This design was run with modified .lib files in place of the original ASAP7 PDK's. Gate delays, capacitances and power were changed (see the excerpt below), so these are not the results of the original ASAP7. The PDK's .lef, .gds and wire RC files are unchanged.

===== src/rtl/icache.sv =====
// Direct-mapped, read-only instruction cache with one-word lines.
// Fills through a one-word memory handshake; supports a one-cycle invalidate and a miss counter.
module icache #(
    parameter int CACHE_SETS = 16
) (
    input  logic        CLK,
    input  logic        nRST,
    input  logic        imemREN,
    input  logic [31:0] imemaddr,
    output logic        ihit,
    output logic [31:0] imemload,
    input  logic        iflush,
    output logic        iREN,
    output logic [31:0] iaddr,
    input  logic        iwait,
    input  logic [31:0] iload,
    output logic [31:0] misscount
);
    localparam int IW = $clog2(CACHE_SETS);
    localparam int TW = 30 - IW;

    localparam logic [0:0] IDLE  = 1'b0;
    localparam logic [0:0] FETCH = 1'b1;

    logic [0:0]            state_q, state_d;
    logic [CACHE_SETS-1:0] valid_q, valid_d;
    logic [TW-1:0]         tag_q  [CACHE_SETS];
    logic [TW-1:0]         tag_d  [CACHE_SETS];
    logic [31:0]           data_q [CACHE_SETS];
    logic [31:0]           data_d [CACHE_SETS];
    logic [31:0]           missaddr_q, missaddr_d;
    logic                  discard_q, discard_d;
    logic [31:0]           misscount_q, misscount_d;

    logic [IW-1:0] req_idx, fill_idx;
    logic [TW-1:0] req_tag, fill_tag;
    logic [1:0]    unused_offset;

    assign req_idx       = imemaddr[IW+1:2];
    assign req_tag       = imemaddr[31:IW+2];
    assign fill_idx      = missaddr_q[IW+1:2];
    assign fill_tag      = missaddr_q[31:IW+2];
    assign unused_offset = imemaddr[1:0];

    always_comb begin
        ihit = (state_q == IDLE) && imemREN && valid_q[req_idx]
               && (tag_q[req_idx] == req_tag) && !iflush;
        imemload  = ihit ? data_q[req_idx] : '0;
        iREN      = (state_q == FETCH);
        iaddr     = missaddr_q;
        misscount = misscount_q;
    end

    always_comb begin
        state_d     = state_q;
        valid_d     = valid_q;
        tag_d       = tag_q;
        data_d      = data_q;
        missaddr_d  = missaddr_q;
        discard_d   = discard_q;
        misscount_d = misscount_q;

        case (state_q)
            IDLE: begin
                if (imemREN && !ihit && !iflush) begin
                    missaddr_d  = {imemaddr[31:2], 2'b00};
                    misscount_d = misscount_q + 32'd1;
                    state_d     = FETCH;
                end
            end
            default: begin
                if (!iwait) begin
                    // A flush seen earlier in this fill, or in this very cycle, drops the fill.
                    if (!discard_q && !iflush) begin
                        valid_d[fill_idx] = 1'b1;
                        tag_d[fill_idx]   = fill_tag;
                        data_d[fill_idx]  = iload;
                    end
                    discard_d = 1'b0;
                    state_d   = IDLE;
                end else if (iflush) begin
                    discard_d = 1'b1;
                end
            end
        endcase

        if (iflush) begin
            valid_d = '0;
        end
    end

    always_ff @(posedge CLK or negedge nRST) begin
        if (!nRST) begin
            state_q     <= IDLE;
            valid_q     <= '0;
            missaddr_q  <= '0;
            discard_q   <= 1'b0;
            misscount_q <= '0;
            for (int unsigned i = 0; i < CACHE_SETS; i++) begin
                tag_q[i]  <= '0;
                data_q[i] <= '0;
            end
        end else begin
            state_q     <= state_d;
            valid_q     <= valid_d;
            tag_q       <= tag_d;
            data_q      <= data_d;
            missaddr_q  <= missaddr_d;
            discard_q   <= discard_d;
            misscount_q <= misscount_d;
        end
    end
endmodule


===== config.mk =====
export PLATFORM = asap7
export DESIGN_NAME = icache
export DESIGN_NICKNAME = d
export VERILOG_FILES = /design/src/rtl/icache.sv
export SDC_FILE = /design/constraint.sdc
export NUM_CORES = 1
export LEC_CHECK = 0
export BC_NLDM_LIB_FILES = /design/modified/asap7sc7p5t_AO_RVT_FF_nldm_211120.lib /design/modified/asap7sc7p5t_INVBUF_RVT_FF_nldm_220122.lib /design/modified/asap7sc7p5t_OA_RVT_FF_nldm_211120.lib /design/modified/asap7sc7p5t_SIMPLE_RVT_FF_nldm_211120.lib /design/modified/asap7sc7p5t_SEQ_RVT_FF_nldm_220123.lib
export BUFFER_PORTS_ARGS = -buffer_cell BUFx4_ASAP7_75t_R
export CAP_MARGIN = 15
export CORE_MARGIN = 1.5
export CORE_UTILIZATION = 40
export CORNER = BC
export CTS_BUF_LIST = BUFx4_ASAP7_75t_R
export DETAILED_ROUTE_END_ITERATION = 12
export HOLD_SLACK_MARGIN = 3.0
export PLACE_DENSITY_LB_ADDON = 0.05
export SYNTH_ARGS = -nofsm -noshare
export SYNTH_HDL_FRONTEND = slang
export SYNTH_SLANG_ARGS = --single-unit
export TNS_END_PERCENT = 20

===== constraint.sdc =====
# times in ps, capacitances in fF
create_clock -name CLK -period 1468 [get_ports CLK]
set_clock_uncertainty 5 [all_clocks]
set_input_delay 293.6 -clock CLK [delete_from_list [all_inputs] [get_ports CLK]]
set_output_delay 293.6 -clock CLK [all_outputs]
set_load 5 [all_outputs]

===== asap7_excerpts/config.mk =====
# From asap7/config.mk (excerpt)
# A value set with ?= is a default, which the design's own settings replace.
export DONT_USE_CELLS          = *x1p*_ASAP7* *xp*_ASAP7*
export DONT_USE_CELLS          += SDF* ICG*
export IO_PLACER_H             ?= M4
export IO_PLACER_V             ?= M5
export PLACE_DENSITY ?= 0.60
export MIN_ROUTING_LAYER       ?= M2
export MIN_CLK_ROUTING_LAYER   ?= M4
export MAX_ROUTING_LAYER       ?= M7

===== asap7_excerpts/tech.lef =====
# From asap7/lef/asap7_tech_1x_201209.lef (excerpt)
LAYER M2
  TYPE ROUTING ;
  DIRECTION HORIZONTAL ;
  WIDTH 0.018 ;
  PITCH 0.045 0.036 ;
END M2
LAYER M3
  TYPE ROUTING ;
  DIRECTION VERTICAL ;
  PITCH 0.036 ;
  WIDTH 0.018 ;
END M3
LAYER M4
  TYPE ROUTING ;
  DIRECTION HORIZONTAL ;
  PITCH 0.048 ;
  WIDTH 0.024 ;
END M4
LAYER M5
  TYPE ROUTING ;
  DIRECTION VERTICAL ;
  PITCH 0.048 ;
  WIDTH 0.024 ;
END M5
LAYER M6
  TYPE ROUTING ;
  DIRECTION HORIZONTAL ;
  PITCH 0.064 ;
  WIDTH 0.032 ;
END M6
LAYER M7
  TYPE ROUTING ;
  DIRECTION VERTICAL ;
  PITCH 0.064 ;
  WIDTH 0.032 ;
  TYPE ROUTING ;
  DIRECTION VERTICAL ;
END M7
# From asap7/lef/asap7sc7p5t_28_R_1x_220121a.lef (excerpt)
SITE asap7sc7p5t
  CLASS CORE ;
  SIZE 0.054 BY 0.270 ;
END asap7sc7p5t

===== asap7_excerpts/setRC.tcl =====
# From asap7/setRC.tcl (excerpt)
# Resistance in kohm and capacitance in fF, per um of wire. Final timing uses extracted values instead.
set_layer_rc -layer M2 -resistance 4.62311E-02 -capacitance 1.84542E-01
set_layer_rc -layer M3 -resistance 3.63251E-02 -capacitance 1.53955E-01
set_layer_rc -layer M4 -resistance 2.03083E-02 -capacitance 1.89434E-01
set_layer_rc -layer M5 -resistance 1.93005E-02 -capacitance 1.71593E-01
set_layer_rc -layer M6 -resistance 1.18619E-02 -capacitance 1.76146E-01
set_layer_rc -layer M7 -resistance 1.25311E-02 -capacitance 1.47030E-01
set_wire_rc -signal -resistance 3.23151E-02 -capacitance 1.73323E-01
set_wire_rc -clock -resistance 5.13971E-02 -capacitance 1.44549E-01

===== asap7_excerpts/modified/cells.lib =====
/* modified .lib: these are not the original PDK's values */
/* Excerpt of the modified library that the flow read. It holds, for a selection of cell families,
   the type with the most total area after synthesis (run 1). Some cells of the worst setup path
   after layout (run 1) are included. Some of that path's arcs have their delay table, with only the
   index points near the path's slews and loads. Of an arc's conditions, only those that set its
   delay on the path are kept. Further tables are examples, with their first few index points only.
   Units and nominal conditions, the same in each file, are given once. Other cells, attributes and
   tables are omitted. */
/* /design/modified/asap7sc7p5t_AO_RVT_FF_nldm_211120.lib (modified) */
library (asap7sc7p5t_AO_RVT_FF_nldm_211120) {
  delay_model : table_lookup;
  capacitive_load_unit (1,ff);
  leakage_power_unit : "1pW";
  time_unit : "1ps";
  voltage_unit : "1V";
  nom_voltage : 0.77;
  lu_table_template (delay_template_7x7_x1) {
    variable_1 : input_net_transition;
    variable_2 : total_output_net_capacitance;
  }
  power_lut_template (power_template_7x7_x1) {
    variable_1 : input_transition_time;
    variable_2 : total_output_net_capacitance;
  }
  cell (AO21x1_ASAP7_75t_R) {
    area : 0.08748;
    leakage_power () {
      value : 69.7128;
    }
    pin (Y) {
      direction : output;
      function : "(A1 * A2) + (B)";
      timing () {
        related_pin : "A1";
        timing_sense : positive_unate;
        timing_type : combinational;
        cell_rise (delay_template_7x7_x1) {
          index_1 ("5, 10");
          index_2 ("0.72, 1.44");
          values ( \
            "14.7666, 17.4907", \
            "15.818, 18.5466" \
          );
        }
      }
      internal_power () {
        related_pin : "B";
        when : "(!A1 * !A2)";
        rise_power (power_template_7x7_x1) {
          index_1 ("5, 10");
          index_2 ("0.72, 1.44, 2.88");
          values ( \
            "0.180616, 0.189113, 0.196482", \
            "0.171944, 0.178936, 0.186563" \
          );
        }
      }
    }
    pin (A1) {
      direction : input;
      capacitance : 0.458806;
      rise_capacitance : 0.458806;
      fall_capacitance : 0.452582;
    }
    pin (A2) {
      direction : input;
      capacitance : 0.469288;
      rise_capacitance : 0.469288;
      fall_capacitance : 0.469161;
    }
    pin (B) {
      direction : input;
      capacitance : 0.469503;
      rise_capacitance : 0.463845;
      fall_capacitance : 0.469503;
    }
  }
}
/* /design/modified/asap7sc7p5t_INVBUF_RVT_FF_nldm_220122.lib (modified) */
library (asap7sc7p5t_INVBUF_RVT_FF_nldm_211120) {
  lu_table_template (delay_template_7x7_x1) {
    variable_1 : input_net_transition;
    variable_2 : total_output_net_capacitance;
  }
  cell (BUFx2_ASAP7_75t_R) {
    area : 0.0729;
    leakage_power () {
      value : 74.8016;
    }
    pin (Y) {
      direction : output;
      function : "A";
    }
    pin (A) {
      direction : input;
      capacitance : 0.55396;
      rise_capacitance : 0.55396;
      fall_capacitance : 0.553638;
    }
  }
  cell (BUFx6f_ASAP7_75t_R) {
    area : 0.1458;
    pin (Y) {
      direction : output;
      function : "A";
      timing () {
        related_pin : "A";
        timing_sense : positive_unate;
        timing_type : combinational;
        cell_fall (delay_template_7x7_x1) {
          index_1 ("40, 80, 160");
          index_2 ("23.04, 46.08, 92.16, 184.32");
          values ( \
            "34.0256, 44.4425, 64.858, 105.523", \
            "41.5639, 52.0191, 72.4881, 113.127", \
            "52.0277, 62.5568, 82.8956, 123.537" \
          );
        }
      }
    }
    pin (A) {
      direction : input;
      capacitance : 1.27983;
      rise_capacitance : 1.27983;
      fall_capacitance : 1.27644;
    }
  }
  cell (INVx1_ASAP7_75t_R) {
    area : 0.04374;
    leakage_power () {
      value : 55.4475;
    }
    pin (Y) {
      direction : output;
      function : "!A";
    }
    pin (A) {
      direction : input;
      capacitance : 0.546973;
      rise_capacitance : 0.546942;
      fall_capacitance : 0.546973;
    }
  }
  cell (INVx3_ASAP7_75t_R) {
    area : 0.0729;
    pin (Y) {
      direction : output;
      function : "!A";
      timing () {
        related_pin : "A";
        timing_sense : negative_unate;
        timing_type : combinational;
        cell_fall (delay_template_7x7_x1) {
          index_1 ("80, 160, 320");
          index_2 ("11.52, 23.04, 46.08, 92.16");
          values ( \
            "38.2803, 57.0093, 85.4432, 133.987", \
            "49.152, 74.4313, 111.893, 169.17", \
            "61.7964, 95.9537, 146.42, 221.237" \
          );
        }
      }
    }
    pin (A) {
      direction : input;
      capacitance : 1.56756;
      rise_capacitance : 1.56694;
      fall_capacitance : 1.56756;
    }
  }
}
/* /design/modified/asap7sc7p5t_OA_RVT_FF_nldm_211120.lib (modified) */
library (asap7sc7p5t_OA_RVT_FF_nldm_211120) {
  lu_table_template (delay_template_7x7_x1) {
    variable_1 : input_net_transition;
    variable_2 : total_output_net_capacitance;
  }
  cell (OA21x2_ASAP7_75t_R) {
    area : 0.10206;
    leakage_power () {
      value : 93.5305;
    }
    pin (Y) {
      direction : output;
      function : "(A1 * B) + (A2 * B)";
      timing () {
        related_pin : "B";
        timing_sense : positive_unate;
        timing_type : combinational;
        when : "(A1 * !A2)";
        cell_rise (delay_template_7x7_x1) {
          index_1 ("160, 320");
          index_2 ("1.44, 2.88");
          values ( \
            "31.6711, 34.5632", \
            "38.2664, 41.4793" \
          );
        }
      }
    }
    pin (A1) {
      direction : input;
      capacitance : 0.51942;
      rise_capacitance : 0.512501;
      fall_capacitance : 0.51942;
    }
    pin (A2) {
      direction : input;
      capacitance : 0.544732;
      rise_capacitance : 0.544732;
      fall_capacitance : 0.544674;
    }
    pin (B) {
      direction : input;
      capacitance : 0.53451;
      rise_capacitance : 0.53451;
      fall_capacitance : 0.528572;
    }
  }
}
/* /design/modified/asap7sc7p5t_SIMPLE_RVT_FF_nldm_211120.lib (modified) */
library (asap7sc7p5t_SIMPLE_RVT_FF_nldm_250407) {
  lu_table_template (delay_template_7x7) {
    variable_1 : input_net_transition;
    variable_2 : total_output_net_capacitance;
  }
  power_lut_template (power_template_7x7) {
    variable_1 : input_transition_time;
    variable_2 : total_output_net_capacitance;
  }
  cell (AND3x1_ASAP7_75t_R) {
    area : 0.08748;
    cell_leakage_power : 80.6029;
    leakage_power () {
      value : 80.6029;
    }
    pin (Y) {
      direction : output;
      function : "(A * B * C)";
    }
    pin (A) {
      direction : input;
      capacitance : 0.457325;
      rise_capacitance : 0.456695;
      fall_capacitance : 0.457325;
    }
    pin (B) {
      direction : input;
      capacitance : 0.428713;
      rise_capacitance : 0.428713;
      fall_capacitance : 0.420893;
    }
    pin (C) {
      direction : input;
      capacitance : 0.451792;
      rise_capacitance : 0.451792;
      fall_capacitance : 0.443435;
    }
  }
  cell (AND4x1_ASAP7_75t_R) {
    area : 0.10206;
    pin (Y) {
      direction : output;
      function : "(A * B * C * D)";
      timing () {
        related_pin : "A";
        timing_sense : positive_unate;
        timing_type : combinational;
        cell_rise (delay_template_7x7) {
          index_1 ("5, 10, 20");
          index_2 ("0.72, 1.44");
          values ( \
            "23.9832, 27.6187", \
            "25.4418, 29.0756", \
            "28.7067, 32.324" \
          );
        }
      }
    }
    pin (A) {
      direction : input;
      capacitance : 0.460313;
      rise_capacitance : 0.459472;
      fall_capacitance : 0.460313;
    }
    pin (B) {
      direction : input;
      capacitance : 0.429701;
      rise_capacitance : 0.429701;
      fall_capacitance : 0.422321;
    }
    pin (C) {
      direction : input;
      capacitance : 0.428478;
      rise_capacitance : 0.428478;
      fall_capacitance : 0.420442;
    }
    pin (D) {
      direction : input;
      capacitance : 0.441039;
      rise_capacitance : 0.441039;
      fall_capacitance : 0.432494;
    }
  }
  cell (NAND2x1_ASAP7_75t_R) {
    area : 0.08748;
    cell_leakage_power : 120.488;
    leakage_power () {
      value : 120.488;
    }
    pin (Y) {
      direction : output;
      function : "(!A) + (!B)";
      timing () {
        related_pin : "A";
        timing_sense : negative_unate;
        timing_type : combinational;
        cell_rise (delay_template_7x7) {
          index_1 ("5, 10, 20, 40");
          index_2 ("2.88, 5.76");
          values ( \
            "18.6995, 29.1743", \
            "20.9977, 31.5111", \
            "25.7067, 36.2391", \
            "34.0852, 45.8813" \
          );
        }
      }
      internal_power () {
        related_pin : "B";
        rise_power (power_template_7x7) {
          index_1 ("5, 10, 20");
          index_2 ("0.72, 1.44");
          values ( \
            "0.282301, 0.308647", \
            "0.257475, 0.280333", \
            "0.248699, 0.262373" \
          );
        }
      }
    }
    pin (A) {
      direction : input;
      capacitance : 0.917133;
      rise_capacitance : 0.917133;
      fall_capacitance : 0.888513;
    }
    pin (B) {
      direction : input;
      capacitance : 0.918467;
      rise_capacitance : 0.917099;
      fall_capacitance : 0.918467;
    }
  }
  cell (NOR2x1_ASAP7_75t_R) {
    area : 0.08748;
    cell_leakage_power : 37.157;
    leakage_power () {
      value : 37.157;
    }
    pin (Y) {
      direction : output;
      function : "(!A * !B)";
      timing () {
        related_pin : "A";
        timing_sense : negative_unate;
        timing_type : combinational;
        cell_rise (delay_template_7x7) {
          index_1 ("5, 10");
          index_2 ("0.72, 1.44");
          values ( \
            "8.51189, 10.8817", \
            "10.0408, 12.4863" \
          );
        }
      }
    }
    pin (A) {
      direction : input;
      capacitance : 1.02407;
      rise_capacitance : 0.989585;
      fall_capacitance : 1.02407;
    }
    pin (B) {
      direction : input;
      capacitance : 1.03794;
      rise_capacitance : 1.03794;
      fall_capacitance : 1.0361;
    }
  }
  cell (OR3x1_ASAP7_75t_R) {
    area : 0.08748;
    cell_leakage_power : 91.0084;
    leakage_power () {
      value : 91.0084;
    }
    pin (Y) {
      direction : output;
      function : "(A) + (B) + (C)";
      timing () {
        related_pin : "B";
        timing_sense : positive_unate;
        timing_type : combinational;
        cell_fall (delay_template_7x7) {
          index_1 ("5, 10, 20, 40");
          index_2 ("0.72, 1.44");
          values ( \
            "17.103, 19.3854", \
            "18.0446, 20.321", \
            "20.0026, 22.2771", \
            "23.1289, 25.4783" \
          );
        }
      }
    }
    pin (A) {
      direction : input;
      capacitance : 0.522956;
      rise_capacitance : 0.522956;
      fall_capacitance : 0.521974;
    }
    pin (B) {
      direction : input;
      capacitance : 0.49055;
      rise_capacitance : 0.481168;
      fall_capacitance : 0.49055;
    }
    pin (C) {
      direction : input;
      capacitance : 0.517014;
      rise_capacitance : 0.50653;
      fall_capacitance : 0.517014;
    }
  }
  cell (TIEHIx1_ASAP7_75t_R) {
    area : 0.04374;
    cell_leakage_power : 1.49618;
    leakage_power () {
      value : 1.49618;
    }
    pin (H) {
      direction : output;
      function : "1";
    }
  }
  cell (XNOR2x2_ASAP7_75t_R) {
    area : 0.16038;
    cell_leakage_power : 180.607;
    leakage_power () {
      value : 180.607;
    }
    pin (Y) {
      direction : output;
      function : "(A * B) + (!A * !B)";
      timing () {
        related_pin : "B";
        timing_sense : non_unate;
        timing_type : combinational;
        cell_rise (delay_template_7x7) {
          index_1 ("40, 80, 160");
          index_2 ("1.44, 2.88, 5.76");
          values ( \
            "31.9018, 34.4861, 39.1283", \
            "37.8311, 40.4288, 45.0718", \
            "46.3246, 48.9449, 53.6049" \
          );
        }
      }
    }
    pin (A) {
      direction : input;
      capacitance : 0.919904;
      rise_capacitance : 0.914455;
      fall_capacitance : 0.919904;
    }
    pin (B) {
      direction : input;
      capacitance : 0.862189;
      rise_capacitance : 0.862189;
      fall_capacitance : 0.780484;
    }
  }
}
/* /design/modified/asap7sc7p5t_SEQ_RVT_FF_nldm_220123.lib (modified) */
library (asap7sc7p5t_SEQ_RVT_FF_nldm_220123) {
  lu_table_template (delay_template_7x7) {
    variable_1 : input_net_transition;
    variable_2 : total_output_net_capacitance;
  }
  power_lut_template (passive_power_template_7x1) {
    variable_1 : input_transition_time;
  }
  cell (DFFASRHQNx1_ASAP7_75t_R) {
    area : 0.37908;
    leakage_power () {
      value : 179.231;
    }
    pin (QN) {
      direction : output;
      function : "IQN";
      timing () {
        related_pin : "CLK";
        timing_sense : non_unate;
        timing_type : rising_edge;
        cell_rise (delay_template_7x7) {
          index_1 ("5, 10, 20");
          index_2 ("0.72, 1.44");
          values ( \
            "44.7021, 48.9757", \
            "46.5354, 50.8212", \
            "49.8118, 54.0981" \
          );
        }
      }
    }
    pin (CLK) {
      direction : input;
      capacitance : 0.372332;
      rise_capacitance : 0.372332;
      fall_capacitance : 0.372189;
      internal_power () {
        when : "(!D * !RESETN * !SETN * !QN)";
        rise_power (passive_power_template_7x1) {
          index_1 ("5, 10");
          values ( \
            "0.44154, 0.435151" \
          );
        }
      }
    }
    pin (D) {
      direction : input;
      capacitance : 0.461337;
      rise_capacitance : 0.461337;
      fall_capacitance : 0.459178;
    }
    pin (RESETN) {
      direction : input;
      capacitance : 0.594153;
      rise_capacitance : 0.594153;
      fall_capacitance : 0.592224;
    }
    pin (SETN) {
      direction : input;
      capacitance : 0.8617;
      rise_capacitance : 0.859961;
      fall_capacitance : 0.8617;
    }
    ff (IQN,IQNN) {
      clear : "!SETN";
      clocked_on : "CLK";
      next_state : "!D";
      preset : "!RESETN";
    }
  }
}

The following results are with the modified .lib, not the original.
### After elaboration in Yosys (flattened, before gate mapping)

Cells that the tools add are included.

| storage, ports and cells | value |
|---|---|
| flip-flop bits (word level) | 1008 |
| latch bits | 0 |
| memory bits (writable) | 0 |
| ROM bits | 0 |
| input port bits | 69 |
| output and inout bits | 98 |
| logic and storage cells | 95 |
| memories | 0 |

| cells by class | value |
|---|---|
| add/sub/neg operators | 1 |
| $mul | 0 |
| div/mod/pow operators | 0 |
| $lt $le $gt $ge | 6 |
| equal/unequal tests | 2 |
| shift operators | 0 |
| muxes and demuxes | 26 |
| bitwise operators | 5 |
| reductions and logical operators | 18 |

Operator list:

| kind | number |
|---|---|
| $bwmux 512 | 1 |
| $bwmux 416 | 1 |
| $bmux 32 s4 | 1 |
| $demux 32 s4 | 1 |
| $mux 32 | 4 |
| $bmux 26 s4 | 1 |
| $demux 26 s4 | 1 |
| $mux 26 | 3 |
| $mux 16 | 4 |
| $add 32x1->32 const B | 1 |
| $eq 26x26->1 | 1 |
| $or 16x16->16 | 1 |
| $ge 5x5->1 const B | 2 |
| $lt 4x5->1 const B | 2 |
| $not 4->5 | 2 |
| $logic_and 1x1->1 | 9 |
| $mux 1 | 7 |
| $reduce_and 3->1 | 2 |
| $lt 5x1->1 const B | 1 |
| $bmux 1 s4 | 1 |
| $demux 1 s4 | 1 |
| $ge 4x1->1 const B | 1 |
| $reduce_and 2->1 | 2 |
| $reduce_bool 2->1 | 2 |
| 3 further kinds | 6 |

### Logic depth before layout (Yosys ltp)

Gate-level depths: netlist (run 1).

| logic depth | value |
|---|---|
| depth in word-level cells | 12 |
| gate-level depth with buffers | 15 |
| mapped depth without buffers | 10 |

### Worst setup path after synthesis (run 1)

OpenSTA, ideal clock, no wires.

| timing | value |
|---|---|
| path type | input to output |
| start point | in imemaddr[3] |
| end point | out imemload[22] |
| arrival time | 637.8 ps |
| data required time | 1169.4 ps |
| setup slack | 531.6 ps |
| stages on the path | 13 |
| path buffers | 4 |
| path through | BUFx3 -> BUFx2 -> BUFx3 -> OA211x2 -> OR3x1 -> AND2x2 -> NAND3x1 -> AND5x1 -> AND5x1 -> AND4x1 -> AND5x2 -> BUFx3 -> OA21x2 |

| on the way | value |
|---|---|
| longest elaborated chain between the ends | 8 |
| elaborated cells on any way between the ends | 14 |
| classes of those cells | eq/ne: 1; mux: 9; bitwise: 1; reduce/logical: 3 |

Ends and longest elaborated chain:

| what | RTL line | RTL |
|---|---|---|
| from (decl) | 9 | `input logic [31:0] imemaddr,` |
| $not 4->5 (not written as such) | 47 | `&& (tag_q[req_idx] == req_tag) && !iflush;` |
| $bmux 26 s4 | 47 |  |
| $mux 26 (not written as such) (2 in a row) | 47 |  |
| $eq 26x26->1 | 47 |  |
| $logic_and 1x1->1 (*) (2 in a row) | 47 |  |
| named net ihit | 10 | `output logic ihit,` |
| $mux 32 (*) | 48 | `imemload = ihit ? data_q[req_idx] : '0;` |
| to (decl) | 11 | `output logic [31:0] imemload,` |

The timed path passes the listed nets; every way through them passes the cells marked *. The select of a mux whose other input is x is not followed.

### Worst setup path in the final report (run 1)

| timing | value |
|---|---|
| start point | in imemaddr[4] |
| end point | out imemload[28] |

| on the way | value |
|---|---|
| longest elaborated chain between the ends | 8 |
| elaborated cells on any way between the ends | 14 |
| classes of those cells | eq/ne: 1; mux: 9; bitwise: 1; reduce/logical: 3 |

Ends and longest elaborated chain:

| what | RTL line |
|---|---|
| $not 4->5 (not written as such) | 47, 48 |
| $bmux 26 s4 | 47 |
| $mux 26 (not written as such) (2 in a row) | 47 |
| $eq 26x26->1 | 47 |
| $logic_and 1x1->1 (2 in a row) | 47 |
| $mux 32 (*) | 48 |

Mark *: on every way between the ends. The rest lies on a longest branch, timed or not. The select of a mux whose other input is x is not followed.

### Use of the excerpt's cells after synthesis (run 1)

Cells by type:

| cell type | number | total area (sq um) |
|---|---|---|
| DFFASRHQNx1 | 1008 | 382.113 |
| AO21x1 | 879 | 76.895 |
| NAND2x1 | 618 | 54.063 |
| OA21x2 | 487 | 49.703 |
| BUFx2 | 496 | 36.158 |
| NOR2x1 | 334 | 29.218 |
| AND3x1 | 290 | 25.369 |
| INVx1 | 476 | 20.820 |
| OR3x1 | 182 | 15.921 |
| XNOR2x2 | 39 | 6.255 |
| AND4x1 | 9 | 0.919 |
| TIEHIx1 | 1 | 0.044 |
| other types (24) | 680 | 76.647 |
| total | 5499 | 774.125 |

### Cell delays on the worst setup path of the routed design (run 1)

Loads are pin plus wire capacitance. Wire resistance can move a delay away from a plain table lookup.

| start of the path | value |
|---|---|
| path type | input to output |
| arrival at the input port | 293.6 ps |

Arc by arc:

| cell type | pins | transitions | wire delay to the input (ps) | input slew (ps) | load (fF) | arc delay (ps) | output arrival (ps) |
|---|---|---|---|---|---|---|---|
| BUFx8 | A->Y | rise->rise | 0.1 | 0.2 | 41.98 | 18.9 | 312.6 |
| INVx3 | A->Y | rise->fall | 22.1 | 86.1 | 31.87 | 59.1 | 393.8 |
| BUFx6f | A->Y | fall->fall | 11.7 | 114.9 | 67.81 | 40.3 | 445.7 |
| OA211x2 | B->Y | fall->fall | 98.3 | 308.1 | 0.64 | 87.9 | 631.9 |
| OR3x1 | B->Y | fall->fall | 0.0 | 17.5 | 1.05 | 20.5 | 652.4 |
| NAND2x1 | A->Y | fall->rise | 0.1 | 11.8 | 4.52 | 27.1 | 679.6 |
| XNOR2x2 | B->Y | rise->rise | 2.0 | 46.1 | 1.06 | 32.1 | 713.7 |
| AND2x2 | B->Y | rise->rise | 0.1 | 9.7 | 1.46 | 20.1 | 733.9 |
| OA211x2 | A2->Y | rise->rise | 0.3 | 13.5 | 0.67 | 20.0 | 754.1 |
| AND4x1 | A->Y | rise->rise | 0.1 | 8.0 | 0.85 | 25.5 | 779.7 |
| AND5x2 | E->Y | rise->rise | 0.1 | 14.6 | 41.98 | 80.3 | 860.1 |
| OA21x2 | B->Y | rise->rise | 59.8 | 255.3 | 1.05 | 34.7 | 954.6 |
| BUFx4 | A->Y | rise->rise | 0.2 | 12.2 | 5.21 | 24.8 | 979.6 |

| at the end point | value |
|---|---|
| arrival time | 980.2 ps |
| data required time | 1169.4 ps |
| setup slack | 189.2 ps |

The following results are with the modified .lib, not the original.
==> flow_summary.rst, run 1 <==
.. list-table::
   :header-rows: 1

   * - Metric
     - Value
   * - Filler cell count in the final layout
     - 10,100
   * - X dimension of the die
     - 47.0 microns
   * - Die height
     - 47.0 microns
   * - Total overflow reported by the global router
     - 0
   * - Category of the most critical setup path
     - in -> out
   * - Sequential share of the synthesized area
     - 49.4%
   * - Number of global-route vias before repair
     - 48,100
   * - Max-slew violations
     - 63
   * - Worst path required time
     - 1169 ps
   * - VDD IR-drop max
     - 0.949 mV
   * - Post-CTS setup buffer count
     - 0
   * - Max Fclk
     - 0.782 GHz
   * - Outcome
     - finished, violations left
   * - Overall die area
     - 2210 sq um
   * - Count of clock tree sinks
     - 1,008
   * - # setup viols final
     - 0
   * - Core ar.
     - 1920 sq um
   * - Signal arrival time at the worst endpoint
     - 980 ps
   * - TNS Setup
     - 0 ps
   * - Global Route M3 Usage
     - 23.8%
   * - Avg Inst Size Synth
     - 0.141 sq um
   * - Most instantiated flip-flop cell in the synthesis netlist
     - DFFASRHQNx1_ASAP7_75t_R
   * - Quantity of gates resized following cts
     - 0
   * - Port Buffer Count
     - 162
   * - First-pass GRT wire length
     - 31.3 mm
   * - Number of nets in the final layout
     - 6,457
   * - Footprint of the multi-input gates
     - 335 sq um
   * - Hold buffers post-CTS
     - 0
   * - Leakage component of the power
     - 454 nW
   * - Fraction of layout cells with a size suffix above 1
     - 23.6%
   * - Clock Tree Buf Depth
     - 3
   * - Post-synth ARST share
     - 100%
   * - Final number of hold-violating endpoints
     - 0
   * - Clock root buffer
     - BUFx4_ASAP7_75t_R
   * - Warnings, synthesis
     - 1
   * - Via count
     - 56,400
   * - Crit path max fanout
     - 67
   * - Worst relative slew slack
     - -30.3%
   * - Tightest Pin Transition
     - 417 ps
   * - Number of antenna-violating nets in the routed design
     - 0
   * - Final RePlAce weighted congestion
     - 0.554
   * - Detailed placement HPWL
     - 11.3 mm
   * - Pwr Density
     - 3900 nW/um^2
   * - Max cap viols
     - 0
   * - Row count
     - 162
   * - Initial cell density of the core
     - 40.3%
   * - Critical path startpoint category
     - input port
   * - Setup repair after global routing missed its margin
     - false
   * - Clock latency reported for the late side of the worst-skew pair
     - 110 ps
   * - Share of the clock period used by the worst path
     - 87.1%
   * - Pin count of the biggest net entering global routing
     - 157
   * - Violated checks
     - slew limit
   * - Minimum setup slack in the final design
     - 189 ps
   * - Cell area after synthesis
     - 774 sq um
   * - M2 GRT Util
     - 28.5%
   * - Post-detailed-routing wire length
     - 21.8 mm
   * - Clock tree from TritonCTS
     - done
   * - Post-Synthesis Cells
     - 5,499
   * - Starting DRT DRC Count
     - 1,450
   * - Crit path time final
     - 1279 ps
   * - Number of storage elements in the synthesis netlist
     - 1,008
   * - Number of iterations in the first detailed-routing pass
     - 4
   * - Number of distinct standard cells referenced by the synthesized netlist
     - 36
   * - Clock-pin transition on the worst setup and hold timing paths
     - 13 ps
   * - Wirelength per Cell
     - 3.16 microns
   * - Ant diodes
     - 0
   * - Worst slack, placed
     - 241 ps
   * - Post-detailed-route DRC marker count
     - 0
   * - GR Util All Layers
     - 11.6%
   * - Total CTS buffers
     - 167
   * - Grt peak-use layer
     - M2
   * - Vias per Instance
     - 8.15
   * - P&R area growth vs syn
     - 8.92%
   * - Level count of the clock H-tree
     - 4
   * - Path class of the lowest-slack min-delay path
     - reg -> reg
   * - Worst Setup End Kind
     - output pin
   * - I/O Pins
     - 167
   * - M4 Resource Use GR
     - 2.32%
   * - Sequential cell area
     - 382 sq um
[worst paths after layout]
kind / slack [ps] / depth (start not counted) / start / to
max: 189 / 13 / imemaddr[4] / imemload[28]
max in group asynchronous: 964 / 4 / nRST / tag_q[291]
min reg2reg: 40 / 1 / iaddr[27] / tag_q[73]
max reg2reg: 933 / 8 / iREN / tag_q[174]
min in group asynchronous: 184 / 1 / nRST / data_q[138]
min: 40 / 1 / iaddr[27] / tag_q[73]
[logic make-up (layout without fill, tap and decap cells)]
kind of cell,after synthesis,in the layout,share of synthesized area (%)
AO/OA/AOI/OAI,1848,1848,23.8
XOR/XNOR,40,40,0.831
buffers and inverters,991,993,7.57
flip-flops,1008,1008,49.4
other,2,1010,0.0113
AND/OR/NAND/NOR,1610,1610,18.5
[registers in the layout, indices dropped and copies added, names as in the netlist]
signal and cells:
iaddr 30, iREN 1, tag_q 416, discard_q 1, data_q 512, valid_q 16, misscount 32
[cell type report]
class	instances	share of cell area, %
sequential	1008	45.3
multi-input combinational	3498	39.7
tie	1010	5.24
timing repair buffer	224	2.80
clock buffer	212	2.57
inverter	479	2.50
tap	406	1.40
clock inverter	78	0.458
[metrics by stage]
step,utilization [%],std cells,instance area [sq um],total power [mW],hold slack (ps)
final,43.9,6915,843,3.29,40.0
after global routing,43.9,6915,843,3.39,41.6
after CTS,43.8,6914,843,3.29,40.1
after detailed placement,42.5,6624,817,2.52,39.8
after global placement,42.5,6624,817,2.52,39.4
after floorplan,-,6507,818,2.40,38.7
[cell usage in the layout, fill, tap and decap left out, drive strengths merged]
cell	Yosys	final
INV	479	557
DFFASRHQN	1008	1008
OA21	487	487
AOI22	26	26
NOR2	335	335
OAI21	17	17
XNOR2	40	40
TIEHI	1	1008
AO221	1	1
OR3	182	182
AOI221	1	1
BUF	512	436
AOI211	1	1
NAND2	618	618
AO21	879	879
OR2	13	13
AO22	7	7
OA33	4	4
AO33	1	1
OA211	392	392
TIELO	1	2
AND2	114	114
OR4	16	16
AND5	14	14
AND3	290	290
AOI21	31	31
NAND3	7	7
AND4	9	9
OR5	12	12
AO32	1	1
[worst max-delay path: stages]
cell                 delay [ps]
BUFx8_ASAP7_75t_R            19
INVx3_ASAP7_75t_R            59
BUFx6f_ASAP7_75t_R           40
OA211x2_ASAP7_75t_R          88
OR3x1_ASAP7_75t_R            21
NAND2x1_ASAP7_75t_R          27
XNOR2x2_ASAP7_75t_R          32
AND2x2_ASAP7_75t_R           20
OA211x2_ASAP7_75t_R          20
AND4x1_ASAP7_75t_R           26
AND5x2_ASAP7_75t_R           80
OA21x2_ASAP7_75t_R           35
BUFx4_ASAP7_75t_R            25
[layer usage]
| metal | vias to the layer above | wire [microns] |
|---|---|---|
| M1 | 19300 | - |
| M2 | 33500 | 8790 |
| M3 | 3223 | 10700 |
| M4 | 398 | 1880 |
| M5 | 0 | 414 |
| M6 | 0 | 0 |
| M7 | - | 0 |
[cells in the mapped netlist, types with 9 or more instances]
master / number / area (sq um)
OR2x2_ASAP7_75t_R: 13 / 1.14
AOI21x1_ASAP7_75t_R: 31 / 3.62
AOI22x1_ASAP7_75t_R: 26 / 3.79
OA21x2_ASAP7_75t_R: 487 / 49.7
BUFx2_ASAP7_75t_R: 496 / 36.2
AND3x1_ASAP7_75t_R: 290 / 25.4
BUFx3_ASAP7_75t_R: 14 / 1.22
OA211x2_ASAP7_75t_R: 392 / 45.7
INVx1_ASAP7_75t_R: 476 / 20.8
OAI21x1_ASAP7_75t_R: 17 / 1.98
OR3x1_ASAP7_75t_R: 182 / 15.9
OR5x1_ASAP7_75t_R: 12 / 1.40
NAND2x1_ASAP7_75t_R: 618 / 54.1
AND4x1_ASAP7_75t_R: 9 / 0.919
AO21x1_ASAP7_75t_R: 879 / 76.9
OR4x1_ASAP7_75t_R: 16 / 1.63
DFFASRHQNx1_ASAP7_75t_R: 1008 / 382
AND2x2_ASAP7_75t_R: 114 / 9.97
AND5x1_ASAP7_75t_R: 12 / 1.40
NOR2x1_ASAP7_75t_R: 334 / 29.2
XNOR2x2_ASAP7_75t_R: 39 / 6.25
[power breakdown]
group	internal [mW]	switching, mW	total [mW]
Sequential	1.53	0.114	1.64
Clock	0.455	0.331	0.786
Combinational	0.520	0.335	0.856
Total	2.50	0.780	3.29
Note: power is estimated with default switching activity, not from simulation.
==> run 2: changes to the inputs <==
- RECOVER_POWER: unset -> 100
The following results are with the modified .lib, not the original.
==> run 2 against run 1 <==
- the flow finishes with violations (capacitance limit, slew limit)
- die area is the same
- utilization shrank 0.15 points
- cell count is the same
- clock power is essentially flat
- count of clock-buffer cells in the layout is the same
- sequential power is essentially flat
- routed wire length is essentially flat
- final area shrank 0.34%
- sequential cell count is the same
- combinational power is essentially flat
- sequential share of layout area grew 0.15 points
==> flow_summary.rst, run 2 (synthesized netlist as in run 1, its figures left out) <==
.. list-table::
   :header-rows: 1

   * - Metric
     - Value
   * - Clock-pin transition on the worst setup and hold timing paths
     - 13 ps
   * - Max cap viols
     - 5
   * - Ant diodes
     - 0
   * - Worst path top cell family by delay
     - buffers and inverters
   * - Largest register by flop count
     - data_q
   * - Tightest Pin Transition
     - 498 ps
   * - TNS Setup
     - 0 ps
   * - Path class of the lowest-slack min-delay path
     - reg -> reg
   * - VDD IR-drop max
     - 0.949 mV
   * - Clock latency reported for the late side of the worst-skew pair
     - 110 ps
   * - # setup viols final
     - 0
   * - Crit path max fanout
     - 67
   * - Post-CTS setup buffer count
     - 0
   * - Max Fclk
     - 0.737 GHz
   * - Most used cell along the critical path
     - OA211x2_ASAP7_75t_R
   * - Leakage component of the power
     - 450 nW
   * - Category of the most critical setup path
     - in -> out
   * - Clock root buffer
     - BUFx4_ASAP7_75t_R
   * - Initial cell density of the core
     - 40.3%
   * - Worst path required time
     - 1169 ps
   * - Vias per Instance
     - 8.16
   * - Violated checks
     - capacitance limit, slew limit
   * - Total CTS buffers
     - 167
   * - Final RePlAce weighted congestion
     - 0.554
   * - Die height
     - 47.0 microns
   * - Overall die area
     - 2210 sq um
   * - Starting DRT DRC Count
     - 1,464
   * - Hold buffers post-CTS
     - 0
   * - Level count of the clock H-tree
     - 4
   * - CP cell instances
     - BUFx8 > INVx1 > BUFx6f > OA211x2 > OR3x1 > NAND2x1 > XNOR2x2 > AND2x2 > OA211x2 > AND4x1 > AND5x2 > OA21x2 > BUFx4
   * - Setup repair after global routing missed its margin
     - false
   * - Fraction of layout cells with a size suffix above 1
     - 23.2%
   * - I/O Pins
     - 167
   * - Worst relative slew slack
     - -55.6%
   * - GR Util All Layers
     - 11.6%
   * - Max-slew violations
     - 1,009
   * - Quantity of gates resized following cts
     - 0
   * - Signal arrival time at the worst endpoint
     - 1058 ps
   * - Number of nets in the final layout
     - 6,457
   * - Wirelength per Cell
     - 3.16 microns
   * - P&R area growth vs syn
     - 8.55%
   * - Count of clock tree sinks
     - 1,008
   * - Core ar.
     - 1920 sq um
   * - Row count
     - 162
   * - Commonest cells after routing, fill and taps aside
     - DFFASRHQNx1_ASAP7_75t_R (1,008), TIEHIx1_ASAP7_75t_R (1,008), AO21x1_ASAP7_75t_R (879), NAND2x1_ASAP7_75t_R (618), INVx1_ASAP7_75t_R (535)
   * - Max FFs per register
     - 512
   * - Total overflow reported by the global router
     - 0
   * - Clock Tree Buf Depth
     - 3
   * - Register-to-Register Setup Slack
     - 620 ps
   * - Worst Setup End Kind
     - output pin
   * - Number of antenna-violating nets in the routed design
     - 0
   * - First-pass GRT wire length
     - 31.3 mm
   * - Via count
     - 56,400
   * - Crit path time final
     - 1356 ps
   * - Post-detailed-route DRC marker count
     - 0
   * - Worst path slowest cell
     - INVx1_ASAP7_75t_R
   * - Pwr Density
     - 3910 nW/um^2
   * - Crit path largest cell delay
     - 130 ps
   * - Final number of hold-violating endpoints
     - 0
   * - Clock tree from TritonCTS
     - done
   * - Share of the clock period used by the worst path
     - 92.4%
   * - Post-layout util
     - 43.7%
   * - X dimension of the die
     - 47.0 microns
   * - Critical path startpoint category
     - input port
   * - Outcome
     - finished, violations left
   * - Number of global-route vias before repair
     - 48,100
   * - Number of iterations in the first detailed-routing pass
     - 4
   * - Detailed placement HPWL
     - 11.3 mm
   * - Port Buffer Count
     - 162
   * - Pin count of the biggest net entering global routing
     - 157
   * - Post-detailed-routing wire length
     - 21.8 mm
   * - Buffer and inverter count on the worst path
     - 4
[run 2: cell count changes in the layout (fill, tap and decap cells not counted), moves of 6 or more]
cell                 change
BUFx2_ASAP7_75t_R       +41
BUFx3_ASAP7_75t_R       -32
BUFx6f_ASAP7_75t_R       -6
NAND2x2_ASAP7_75t_R     -16
NAND2x1_ASAP7_75t_R     +16
[run 2: worst paths after layout]
path | start | to | depth (start not counted)
max | imemaddr[4] | imemload[28] | 13
min | iaddr[27] | tag_q[73] | 1
max reg2reg | iREN | tag_q[6] | 7
min reg2reg | iaddr[27] | tag_q[73] | 1
max in group asynchronous | nRST | tag_q[191] | 4
min in group asynchronous | nRST | data_q[138] | 1
[run 2: final cells by class]
cell class,instances,area [sq um]
repair buffers,224,22.2
tie cells,1010,44.2
fillers,10100,1080
flip-flops and latches,1008,382
clock buffers,212,21.6
clock inverters,78,3.86
well taps,406,11.8
multi-input cells,3498,333
inverters,479,21.0
[run 2: routing by layer]
metal,up-vias,GRT usage (%),routed length (microns)
M7,-,0,0
M6,0,0,0
M5,0,1.83,414
M4,400,2.32,1890
M3,3263,23.8,10700
M2,33500,28.5,8800
M1,19300,-,-
[run 2: metrics by stage]
stage               setup WS (ps)  power, mW  instances  hold WS [ps]  instance area (sq um)
detailed placement            241       2.52       6624          39.8                    817
finish                        112       3.29       6915          40.1                    840
global placement              247       2.52       6624          39.4                    817
floorplan                     532       2.40       6507          38.7                    818
CTS                           241       3.29       6914          40.1                    843
global route                 96.6       3.39       6915          41.6                    840
[run 2: worst reg2reg max path: stages (launching register included)]
cell and delay [ps]:
DFFASRHQNx1_ASAP7_75t_R 62, NOR2x1_ASAP7_75t_R 19, AND3x1_ASAP7_75t_R 37, AND3x1_ASAP7_75t_R 206
NAND2x1_ASAP7_75t_R 271, BUFx2_ASAP7_75t_R 135, NAND2x1_ASAP7_75t_R 72, OA21x2_ASAP7_75t_R 21
[run 2: power breakdown]
part	total (mW)	switching [mW]	leakage, nW	internal, mW
registers	1.65	0.114	112	1.53
clock network	0.785	0.331	16.9	0.455
logic	0.854	0.333	321	0.520
total	3.29	0.778	450	2.51
==> run 3: changes to the inputs <==
- PLACE_DENSITY_LB_ADDON: 0.05 -> unset
- SLEW_MARGIN: unset -> 30
The following results are with the modified .lib, not the original.
==> run 3 against run 2 <==
- the flow still finishes with violations (capacitance limit, slew limit)
- non-clock buffer count rose by 18
- count of clock-buffer cells in the layout fell by 21
- sequential cell count did not move
- register-to-register slack improved by 58 ps
- die area did not move
- clock power fell by 6.4%
- sequential share of layout area fell by 0.10 points
- worst setup slack improved by 45 ps
- routed wire length fell by 5.2%
- combinational power barely moved
- largest cell class unchanged
- largest power group unchanged
==> flow_summary.rst, run 3 (synthesized netlist as in run 1, its figures left out) <==
.. list-table::
   :header-rows: 1

   * - Metric
     - Value
   * - Sequential share of power
     - 50.9%
   * - Number of iterations in the first detailed-routing pass
     - 4
   * - Clock tree from TritonCTS
     - done
   * - Pin count of the biggest net entering global routing
     - 150
   * - Net Sw Power
     - 768 uW
   * - Quantity of gates resized following cts
     - 0
   * - Final number of hold-violating endpoints
     - 0
   * - Final RePlAce weighted congestion
     - 0.547
   * - Number of global-route vias before repair
     - 48,800
   * - Row count
     - 162
   * - Max FFs per register
     - 512
   * - Die height
     - 47.0 microns
   * - Wirelength per Cell
     - 2.99 microns
   * - Max Fclk
     - 0.763 GHz
   * - P&R area growth vs syn
     - 8.80%
   * - Post-CTS setup buffer count
     - 0
   * - Number of cells on the worst hold path
     - 1
   * - RR Startpoint
     - iREN
   * - Clock-pin transition on the worst setup and hold timing paths
     - 14 ps
   * - Cell area after layout
     - 842 sq um
   * - Port Buffer Count
     - 162
   * - # setup viols final
     - 0
   * - Number of antenna-violating nets in the routed design
     - 0
   * - Leakage component of the power
     - 453 nW
   * - Total CTS buffers
     - 162
   * - Largest register by flop count
     - data_q
   * - TNS Setup
     - 0 ps
   * - Critical path startpoint category
     - input port
   * - First-pass GRT wire length
     - 30.2 mm
   * - Clock share of power
     - 22.7%
   * - Clock root buffer
     - BUFx4_ASAP7_75t_R
   * - Pwr Density
     - 3840 nW/um^2
   * - Worst path required time
     - 1169 ps
   * - Outcome
     - finished, violations left
   * - Core ar.
     - 1920 sq um
   * - Clock latency reported for the late side of the worst-skew pair
     - 109 ps
   * - Hold buffers post-CTS
     - 0
   * - Path class of the lowest-slack min-delay path
     - reg -> reg
   * - Logic pwr share
     - 26.4%
   * - Share of the clock period used by the worst path
     - 89.3%
   * - Destination of the worst register-to-register timing path
     - tag_q[92]
   * - GR Util All Layers
     - 11.0%
   * - Crit path max fanout
     - 118
   * - Max-slew violations
     - 790
   * - Vias per Instance
     - 8.15
   * - Worst Setup End Kind
     - output pin
   * - Ant diodes
     - 0
   * - Sw Ratio
     - 23.7%
   * - Via count
     - 56,400
   * - Post-detailed-routing wire length
     - 20.7 mm
   * - Number of nets in the final layout
     - 6,470
   * - Fraction of layout cells with a size suffix above 1
     - 23.0%
   * - Area of placed instances
     - 820 sq um
   * - Worst Reg-to-Reg Cells
     - 8
   * - Worst relative slew slack
     - -38.4%
   * - Violated checks
     - capacitance limit, slew limit
   * - Clock Tree Buf Depth
     - 3
   * - Initial cell density of the core
     - 40.3%
   * - Signal arrival time at the worst endpoint
     - 1013 ps
   * - Detailed placement HPWL
     - 10.9 mm
   * - Register-to-Register Setup Slack
     - 678 ps
   * - X dimension of the die
     - 47.0 microns
   * - Max cap viols
     - 3
   * - Level count of the clock H-tree
     - 4
   * - I/O Pins
     - 167
   * - Internal power
     - 2.47 mW
   * - Endpoint with the worst hold slack
     - tag_q[73]
   * - Hold path startpoint
     - iaddr[27]
   * - Post-detailed-route DRC marker count
     - 0
   * - Count of clock tree sinks
     - 1,008
   * - Total overflow reported by the global router
     - 0
   * - Setup repair after global routing missed its margin
     - false
   * - VDD IR-drop max
     - 0.961 mV
   * - Tightest Pin Transition
     - 443 ps
   * - Commonest cells after routing, fill and taps aside
     - DFFASRHQNx1_ASAP7_75t_R (1,008), TIEHIx1_ASAP7_75t_R (1,008), AO21x1_ASAP7_75t_R (879), NAND2x1_ASAP7_75t_R (617), INVx1_ASAP7_75t_R (549)
   * - Starting DRT DRC Count
     - 1,375
   * - Crit path time final
     - 1311 ps
   * - Overall die area
     - 2210 sq um
   * - Category of the most critical setup path
     - in -> out
## run 3: changes by cell type in the layout (fill, tap and decap cells not counted), sizes merged
cell,before,now
BUF,436,433
INV,557,564
## run 3: worst max-delay path, cell delays in order
cell and delay, ps:
BUFx4_ASAP7_75t_R 18, BUFx16f_ASAP7_75t_R 20, INVx1_ASAP7_75t_R 179, BUFx3_ASAP7_75t_R 87, OA211x2_ASAP7_75t_R 60, AO21x1_ASAP7_75t_R 20, AO21x1_ASAP7_75t_R 18, AO21x1_ASAP7_75t_R 24
XNOR2x2_ASAP7_75t_R 28, AND4x1_ASAP7_75t_R 24, AND4x1_ASAP7_75t_R 24, AND5x1_ASAP7_75t_R 41, BUFx12f_ASAP7_75t_R 20, BUFx16f_ASAP7_75t_R 24, OA21x2_ASAP7_75t_R 25, BUFx4_ASAP7_75t_R 26
## run 3: power groups by stage
stage	combinational [mW]	sequential, mW	clock (mW)
6_report	0.852	1.65	0.735
5_1_grt	0.889	1.66	0.780
4_1_cts	0.850	1.64	0.740
3_5_place_dp	0.845	1.67	0
3_3_place_gp	0.839	1.67	0
2_1_floorplan	0.737	1.66	0
## run 3: area by class of cell
class | instances | area, sq um
sequential | 1008 | 382
fill | 9793 | 1080
tap | 406 | 11.8
clock inverter | 85 | 4.02
timing repair buffer | 242 | 26.4
tie | 1010 | 44.2
multi-input combinational | 3498 | 333
clock buffer | 191 | 19.5
inverter | 479 | 21.0
## run 3: worst max path at each step
stage / from / end / slack, ps
floorplan: imemaddr[3] / imemload[22] / 532
global placement: imemaddr[2] / imemload[15] / 201
detailed placement: imemaddr[2] / imemload[15] / 292
CTS: imemaddr[2] / imemload[15] / 283
global route: imemaddr[2] / imemload[15] / 139
finish: imemaddr[2] / imemload[15] / 157
## run 3: stage by stage
step                      power, mW  utilization [%]  cells  setup slack, ps  hold WS (ps)
after CTS                      3.23             43.8   6902              283          40.6
after floorplan                2.40                -   6507              532          38.7
final                          3.23             43.8   6919              157          40.7
after global routing           3.33             43.8   6919              139          43.0
after global placement         2.51             42.5   6616              201          40.0
after detailed placement       2.52             42.6   6626              292          40.4
## run 3: layer usage
| layer | vias up | routed length, microns | global-route usage (%) |
|---|---|---|---|
| M7 | - | 0 | 0 |
| M6 | 0 | 1 | 0 |
| M5 | 2 | 432 | 1.83 |
| M4 | 374 | 2300 | 2.66 |
| M3 | 3775 | 10100 | 22.2 |
| M2 | 33000 | 7900 | 27.2 |
| M1 | 19300 | - | - |
